$ cat src/rtl/am2949_busctl.sv
// Bidirectional bus transceiver controller: round-robin A/B grants with a
// dead TURN phase between driving phases. Define AM2949_BUSCTL_MAXHOLD_EN to force contended release.
module am2949_busctl #(
    parameter int TURNAROUND = 1,
    parameter int MAXHOLD    = 8
) (
    input  logic clk,
    input  logic rst,
    input  logic reqa,
    input  logic reqb,
    output logic gnta,
    output logic gntb,
    output logic tr_,
    output logic rc_,
    output logic busy
);
    typedef enum logic [1:0] {IDLE, ATOB, BTOA, TURN} state_t;

    localparam logic [3:0] TURN_LAST = 4'(TURNAROUND - 1);

    state_t     state_q, state_d;
    logic [3:0] turn_q, turn_d;
    logic       last_b_q, last_b_d;   // 1: B was served most recently
    logic       hold_done;

`ifdef AM2949_BUSCTL_MAXHOLD_EN
    localparam logic [7:0] HOLD_LIM = 8'(MAXHOLD - 1);
    logic [7:0] hold_q, hold_d;
    assign hold_done = (hold_q >= HOLD_LIM);
`else
    assign hold_done = 1'b0;
`endif

    function automatic state_t pick(input logic a, input logic b, input logic last_b);
        if (a && (!b || last_b)) return ATOB;
        else if (b)              return BTOA;
        else                     return IDLE;
    endfunction

    always_comb begin
        state_d  = state_q;
        turn_d   = turn_q;
        last_b_d = last_b_q;
        case (state_q)
            IDLE: state_d = pick(reqa, reqb, last_b_q);
            ATOB: if (!reqa || (reqb && hold_done)) state_d = TURN;
            BTOA: if (!reqb || (reqa && hold_done)) state_d = TURN;
            TURN: begin
                if (turn_q == TURN_LAST) state_d = pick(reqa, reqb, last_b_q);
                else                     turn_d  = turn_q + 4'd1;
            end
        endcase
        if (state_d == TURN && state_q != TURN) turn_d = 4'd0;
        if ((state_d == ATOB || state_d == BTOA) && (state_q == IDLE || state_q == TURN))
            last_b_d = (state_d == BTOA);
    end

`ifdef AM2949_BUSCTL_MAXHOLD_EN
    // Counter restarts on entry to a driving phase and saturates at 255.
    always_comb begin
        hold_d = hold_q;
        if (state_q == IDLE || state_q == TURN) hold_d = 8'd0;
        else if (hold_q != 8'hFF)               hold_d = hold_q + 8'd1;
    end
`endif

    // Outputs are registered from the next state so they change with the state.
    always_ff @(posedge clk or posedge rst) begin
        if (rst) begin
            state_q  <= IDLE;
            turn_q   <= 4'd0;
            last_b_q <= 1'b1;
`ifdef AM2949_BUSCTL_MAXHOLD_EN
            hold_q   <= 8'd0;
`endif
            gnta     <= 1'b0;
            gntb     <= 1'b0;
            tr_      <= 1'b1;
            rc_      <= 1'b1;
            busy     <= 1'b0;
        end else begin
            state_q  <= state_d;
            turn_q   <= turn_d;
            last_b_q <= last_b_d;
`ifdef AM2949_BUSCTL_MAXHOLD_EN
            hold_q   <= hold_d;
`endif
            gnta     <= (state_d == ATOB);
            gntb     <= (state_d == BTOA);
            tr_      <= (state_d != ATOB);
            rc_      <= (state_d != BTOA);
            busy     <= (state_d != IDLE);
        end
    end
endmodule
$ cat config.mk
export PLATFORM = asap7
export DESIGN_NAME = am2949_busctl
export DESIGN_NICKNAME = d
export VERILOG_FILES = /design/src/rtl/am2949_busctl.sv
export SDC_FILE = /design/constraint.sdc
export NUM_CORES = 1
export LEC_CHECK = 0
export BUFFER_PORTS_ARGS = -buffer_cell BUFx2_ASAP7_75t_R
export CAP_MARGIN = 20
export CORE_ASPECT_RATIO = 1.1
export CORE_MARGIN = 1.2
export CORE_UTILIZATION = 36
export CORNER = TC
export DETAILED_ROUTE_END_ITERATION = 6
export HOLD_SLACK_MARGIN = 5.0
export PLACE_DENSITY = 0.66
export RECOVER_POWER = 50
export SLEW_MARGIN = 20
export SYNTH_ARGS = -nofsm -noshare
export SYNTH_HDL_FRONTEND = slang
export SYNTH_SLANG_ARGS = --single-unit
$ cat constraint.sdc
# times in ps, capacitances in fF
create_clock -name clk -period 250 [get_ports clk]
set_input_delay 37.5 -clock clk [delete_from_list [all_inputs] [get_ports clk]]
set_output_delay 37.5 -clock clk [all_outputs]
set_load 10 [all_outputs]
==> results of run 1 <==
==> critical path: stages (launching register included) <==
cell,delay [ps]
DFFASRHQNx1,74
AND4x1,63
AND4x1,38
OA21x2,22
AO221x2,20
==> area by class of cell <==
type / instances / share of cell area (%)
well taps: 38 / 9.17
flip-flops and latches: 12 / 37.6
repair buffers: 10 / 6.27
tie cells: 12 / 4.34
inverters: 13 / 4.83
clock buffers: 4 / 3.26
multi-input cells: 42 / 34.5
==> flip-flops by register name (all words and copies together), names as in the netlist <==
register	flops
busy	1
tr_	1
gnta	1
rc_	1
gntb	1
state_q	2
last_b_q	1
turn_q	4
==> logic make-up (layout without fill, tap and decap cells) <==
| kind of cell | count (synthesis) | count (layout) | synth area share, % |
|---|---|---|---|
| buf+inv | 18 | 27 | 11.2 |
| compound gates | 16 | 16 | 17.4 |
| other cells | 1 | 12 | 0.443 |
| xor+xnor | 1 | 1 | 1.62 |
| flops | 12 | 12 | 46.1 |
| simple gates | 25 | 25 | 23.2 |
==> stage by stage <==
step                      cells  setup slack, ps  hold slack, ps  util (%)
after global routing        131             7.58            11.2      47.9
after detailed placement    127             20.2            59.4      46.4
after global placement      127             24.4            59.1      46.4
after floorplan              84             29.3            33.4         -
final                       131             16.7            11.5      47.9
after CTS                   131             16.4            11.2      47.9
==> path summary, 6_finish.rpt <==
check,startpoint,end,slack [ps],depth (start not counted)
setup / recovery,turn_q[0],last_b_q,17,4
hold / removal,reqa,tr_,12,2
setup reg to reg,turn_q[0],last_b_q,17,4
hold reg to reg,turn_q[2],turn_q[2],76,2
max in group asynchronous,rst,last_b_q,180,2
min in group asynchronous,rst,state_q[0],17,2
==> cell usage in the layout, fill, tap and decap left out, types with 2 or more instances in the layout <==
| cell | n |
|---|---|
| AND4x1 | 2 |
| TIEHIx1 | 12 |
| NAND2x1 | 5 |
| OR3x1 | 5 |
| DFFASRHQNx1 | 12 |
| OA21x2 | 4 |
| BUFx3 | 2 |
| AND3x1 | 5 |
| AO21x1 | 5 |
| NOR2x1 | 2 |
| OA211x2 | 2 |
| AND2x2 | 3 |
| AOI21x1 | 2 |
| INVx1 | 12 |
| BUFx2 | 11 |
==> power groups by stage <==
stage / combinational, mW / sequential (mW) / clock [mW]
6_report: 0.149 / 0.0832 / 0.0435
3_3_place_gp: 0.149 / 0.0848 / 0
3_5_place_dp: 0.150 / 0.0849 / 0
5_1_grt: 0.157 / 0.0842 / 0.0460
2_1_floorplan: 0.144 / 0.0756 / 0
4_1_cts: 0.150 / 0.0834 / 0.0443
==> metal layers <==
| metal | wire length, um | track usage [%] | vias up |
|---|---|---|---|
| M1 | - | - | 264 |
| M2 | 57 | 7.75 | 357 |
| M3 | 74 | 6.77 | 30 |
| M4 | 10 | 0.602 | 8 |
| M5 | 9 | 2.40 | 0 |
| M6 | 0 | 0 | 0 |
| M7 | 0 | 0 | - |
==> results.env, run 1 <==
OUTCOME='finished, final reports clean'
LAYOUT_SKEW_PS=2.81
TOP_CELL_TYPES_BY_OCCURRENCE_AFTER_SYNTHESIS='DFFASRHQNx1, INVx1'
CLOCK_LATENCY_PS=40
CP.REQUIRED_PS=274
FLOORPLAN.INITIALDENSITY_PCT=39.2
GRT_MAX_DEGREE=13
FINAL_LAYOUT_SIZE_SUFFIX_GT1_SHARE_PCT=30.1
HTREEDEPTH=1
POWER.SWITCHING_mW=0.119
SYNTHTOPCELLSBYAREA='DFFASRHQNx1, INVx1, AND3x1, AO21x1, NAND2x1'
DIE_H_UM=7.89
GP_ROUTABILITY_CONGESTION=0.502
DRT.ANTENNA.VIOLATING_NETS=0
FINALPOWER_mW=0.276
GRT.TOTAL_USAGE_PCT=3.56
SYNTH.LARGEST_AREA_CELL='DFFASRHQNx1'
ROUTED_WIRELENGTH_UM=150
POWER.SWITCHING_FRACTION_PCT=43.1
CTS.ROOT.BUFFER_CELL='BUFx2'
SEQ_AREA_SQ_UM=4.55
MAXSLEWVIOLCOUNT=0
DIE-AREA_SQ_UM=58.3
LAYOUT-AREA-OVERHEAD-VS-SYNTH_PCT=22.4
WORST-SLEW-PIN-TRANSITION_PS=106
VIA_COUNT=659
SYNTH_CELL_TYPES=24
YS_SEQ_AREA_SHARE_PCT=46.1
SETUP_VIOL=0
CELLPOWERDENSITY_mW_PER_MM2=22800
FP-ROW-COUNT=19
POWER_FRAC_CLOCK_PCT=15.7
UNREPAIRED_SETUP_ENDPOINTS_AFTER_GLOBAL_ROUTING='false'
POWER_REPORT.INTERNAL_TOTAL_mW=0.157
WORST_IR_DROP_VDD_V=0.00677
DIE-WIDTH_UM=7.39
SYNTH_ASYNC_SR_FLOP_SHARE_PCT=100
CTS.CLK_SLEW.WORST_PATHS_PS=22
POST_PLACEMENT_CELL_AREA_SQ_UM=11.7
FIN_SETUP_TNS_PS=0
VIA_PER_INST=5.03
CRITPATHLAUNCHTYPE='flop'
DESIGN.PORTCOUNT=9
DRT_DRC_VIOLATIONS_LEFT=0
PLACEMENT.IO_BUFFERS=8
CELLLEAKAGEPOWER_nW=7.73
NETS=98
WORSTSETUPPATHTYPE='reg2reg'
END_KIND='flop'
MIN_PERIOD_PS=233
FINALHOLDVIOLCOUNT=0
POSTSYNTHCELLCOUNT=73
POST_SYNTH_INSTANCE_AREA_SQ_UM=9.87
TRITONCTS='done'
DOMINANTREGCELLSYNTH='DFFASRHQNx1'
SYNTH_SEQ_CELLS=12
ANTENNA-DIODE-COUNT=0
COMB_POWER_SHARE_PCT=54.1
TRITONCTS_NUM_SINKS=12
HOLD_BUFFERS=0
FILLCELLCOUNT=160
CLK_PATH_BUF_DEPTH=2
PERIOD_SHARE_PCT=93.3
SYNTH-WARNING-COUNT=1
FIN_AREA_SQ_UM=12.1
HPWL_AFTER_DPL_UM=118
SYNTHESIS.AREA_PER_INSTANCE_SQ_UM=0.135
GRT-OVFL-TOTAL=0
MULTIINPUTGATEAREA_SQ_UM=4.17
HOLDCRITPATHCLASS='in2reg'
MAXCAPVIOLCOUNT=0
GRT_FIRST_PASS_WIRELENGTH_UM=259
FIRST_PASS_ITERS=3
CTS_REPAIR_RESIZE_COUNT=0
CTS_SETUP_BUFFERS=0
SLEW_HEADROOM_PCT=66.8
ROUTED_WIRE_LENGTH_PER_INSTANCE_UM=1.15
FIRST_GLOBAL_VIAS=625
SEQ_POWER_SHARE_PCT=30.1
FMAXACHIEVABLE_MHz=4290
PATH_MAX_FANOUT=8
DRT_ITER0_DRC=8
ARRIVAL_PS=257
CORE_SQ_UM=25.2
SYNTH.TOP_CELL.AREA_SHARE_PCT=46.1
TRITONCTS.NUM_BUFFERS=3
Note: power is estimated with default switching activity, not from simulation.
==> run 2, diff against run 1 <==
--- a/config.mk
+++ b/config.mk
@@ -15,6 +15,7 @@
 export HOLD_SLACK_MARGIN = 5.0
 export PLACE_DENSITY = 0.66
 export RECOVER_POWER = 50
+export SETUP_SLACK_MARGIN = 20.0
 export SLEW_MARGIN = 20
 export SYNTH_ARGS = -nofsm -noshare
 export SYNTH_HDL_FRONTEND = slang
==> run 2 against run 1 <==
Compared with the run above: maximum frequency increased by 3.4%; die area unchanged; sequential power about the same; via count increased by 3.6%; first-iteration DRC count decreased by 50%; largest cell class unchanged; clock power about the same; largest power group unchanged; clock skew decreased by 0.13 ps; sequential cell count unchanged; power about the same.
==> results.env, run 2 (same netlist as run 1, synthesis figures left out) <==
PLACEMENT.IO_BUFFERS=8
ANTENNA-DIODE-COUNT=0
LAYOUT_COMMON_CELLS='INVx1, DFFASRHQNx1, TIEHIx1'
CELLPOWERDENSITY_mW_PER_MM2=22700
GRT_UTIL_M2_PCT=7.75
WORST_R2R_PATH_DEPTH=4
LARGEST_REG_FLOPS=4
TRITONCTS='done'
REGISTER_WITH_THE_HIGHEST_FLOP_COUNT='turn_q'
DRT_ITER0_DRC=4
HTREEDEPTH=1
PLACE_INST=127
ROUTED_WIRE_LENGTH_PER_INSTANCE_UM=1.15
FINALCOREUTILIZATION_PCT=48.4
WORST-SLEW-PIN-TRANSITION_PS=108
SLEW_HEADROOM_PCT=66.3
LAYOUT-AREA-OVERHEAD-VS-SYNTH_PCT=23.5
GP_ROUTABILITY_CONGESTION=0.502
CP.REQUIRED_PS=276
FIRST_GLOBAL_VIAS=625
HOLDCRITPATHCLASS='in2reg'
INSTANCES_NO_FILL=132
CRITPATHCAPTURE='turn_q[3]'
TRITONCTS.NUM_BUFFERS=3
REG2REG_SLACK_PS=24
DESIGN.PORTCOUNT=9
END_KIND='flop'
REGTOREGSTARTPOINT='turn_q[0]'
GR-USAGE-M4_PCT=0.602
FP-ROW-COUNT=19
ROUTED_WIRELENGTH_UM=152
DIE_H_UM=7.89
LAYOUT_SKEW_PS=2.68
GRT_MAX_DEGREE=13
GRT.TOTAL_USAGE_PCT=3.56
OUTCOME='finished, final reports clean'
CRITPATHSLOWESTCELL='DFFASRHQNx1'
M3_USAGE_PCT=6.77
WORST_IR_DROP_VDD_V=0.00678
VIA_PER_INST=5.17
CTS.ROOT.BUFFER_CELL='BUFx2'
CELLLEAKAGEPOWER_nW=7.99
FINALHOLDVIOLCOUNT=0
CTS.CLK_SLEW.WORST_PATHS_PS=22
DRT_DRC_VIOLATIONS_LEFT=0
CLOCK_LATENCY_PS=40
FIN_SETUP_TNS_PS=0
BUSIEST_GRT_LAYER='M2'
REGISTERS_WITH_THE_HIGHEST_FLIP_FLOP_COUNTS='turn_q: 4 flops, state_q: 2 flops'
CORE_SQ_UM=25.2
HPWL_AFTER_DPL_UM=118
PATH_MAX_FANOUT=5
FIRST_PASS_ITERS=2
MAXCAPVIOLCOUNT=0
DIE-AREA_SQ_UM=58.3
CRITPATHLAUNCHTYPE='flop'
TRITONCTS_NUM_SINKS=12
DRT.ANTENNA.VIOLATING_NETS=0
FLOORPLAN.INITIALDENSITY_PCT=39.2
MIN_PERIOD_PS=226
CRIT_PATH_MAX_INCR_DELAY_PS=77
REG_TO_REG_ENDPOINT='turn_q[3]'
CRITICAL_PATH.CELL_CHAIN='OR4x1 > OR2x2 > XOR2x2 > AND2x4'
SETUP_VIOL=0
DIE-WIDTH_UM=7.39
FINAL_LAYOUT_SIZE_SUFFIX_GT1_SHARE_PCT=31.9
PERIOD_SHARE_PCT=90.3
CLK_PATH_BUF_DEPTH=2
HOLD_BUFFERS=0
GRT-OVFL-TOTAL=0
CP_STARTPOINT='turn_q[0]'
WORSTSETUPPATHTYPE='reg2reg'
UNREPAIRED_SETUP_ENDPOINTS_AFTER_GLOBAL_ROUTING='false'
FMAXACHIEVABLE_MHz=4430
FILLCELLCOUNT=158
NETS=99
ARRIVAL_PS=252
VIA_COUNT=683
MAXSLEWVIOLCOUNT=0
GRT_FIRST_PASS_WIRELENGTH_UM=259
run 2: repair_timing:
action | in CTS | in global routing
setup endpoints to repair | 2 | 3
resized for setup | 1 | 0
setup buffers | 0 | 1
pin swaps | 0 | 1
hold endpoints to repair | 0 | 0
gates cloned | 0 | 0
run 2: power breakdown:
part / internal, mW / leakage (nW) / switching, mW
registers: 0.0699 / 2.03 / 0.0134
logic: 0.0617 / 5.52 / 0.0879
clock network: 0.0256 / 0.443 / 0.0178
run 2: worst min-delay path by stage:
stage | startpoint | endpoint | slack [ps] | depth (start not counted)
6_report | reqa | tr_ | 12 | 2
5_1_grt | reqa | tr_ | 11 | 2
4_1_cts | reqa | tr_ | 11 | 2
3_5_place_dp | reqa | tr_ | 59 | 2
3_3_place_gp | reqa | tr_ | 59 | 2
2_1_floorplan | reqa | tr_ | 33 | 1
run 2: metrics by stage:
stage	instance area [sq um]	setup WS [ps]	hold slack (ps)	power [mW]
2_1_floorplan	10.4	29.3	33.4	0.220
3_3_place_gp	11.7	24.4	59.1	0.234
3_5_place_dp	11.7	20.2	59.4	0.235
4_1_cts	12.1	24.5	11.2	0.278
5_1_grt	12.2	20.2	11.2	0.287
6_report	12.2	24.3	12.1	0.276
run 2: layer usage:
metal | wire length, um | up-vias | part of all wire [%]
M6 | 0 | 0 | 0
M3 | 74 | 31 | 49
M7 | 0 | - | 0
M1 | - | 266 | -
M2 | 57 | 377 | 38
M5 | 8 | 0 | 5.3
M4 | 12 | 9 | 7.9
run 2: final cells by class:
type                    count  area (sq um)  area share [%]
flip-flops and latches     12          4.55            37.3
inverters                  13         0.583            4.78
multi-input cells          42          4.18            34.3
repair buffers             11         0.846            6.94
clock buffers               4         0.394            3.23
tie cells                  12         0.525            4.31
well taps                  38          1.11            9.09
run 2: critical path: cells and delay by family (launching register included):
kind,cells,cell delay [ps]
xor gates and xnor gates,1,35
DFF,1,77
and+or+nand+nor,3,100
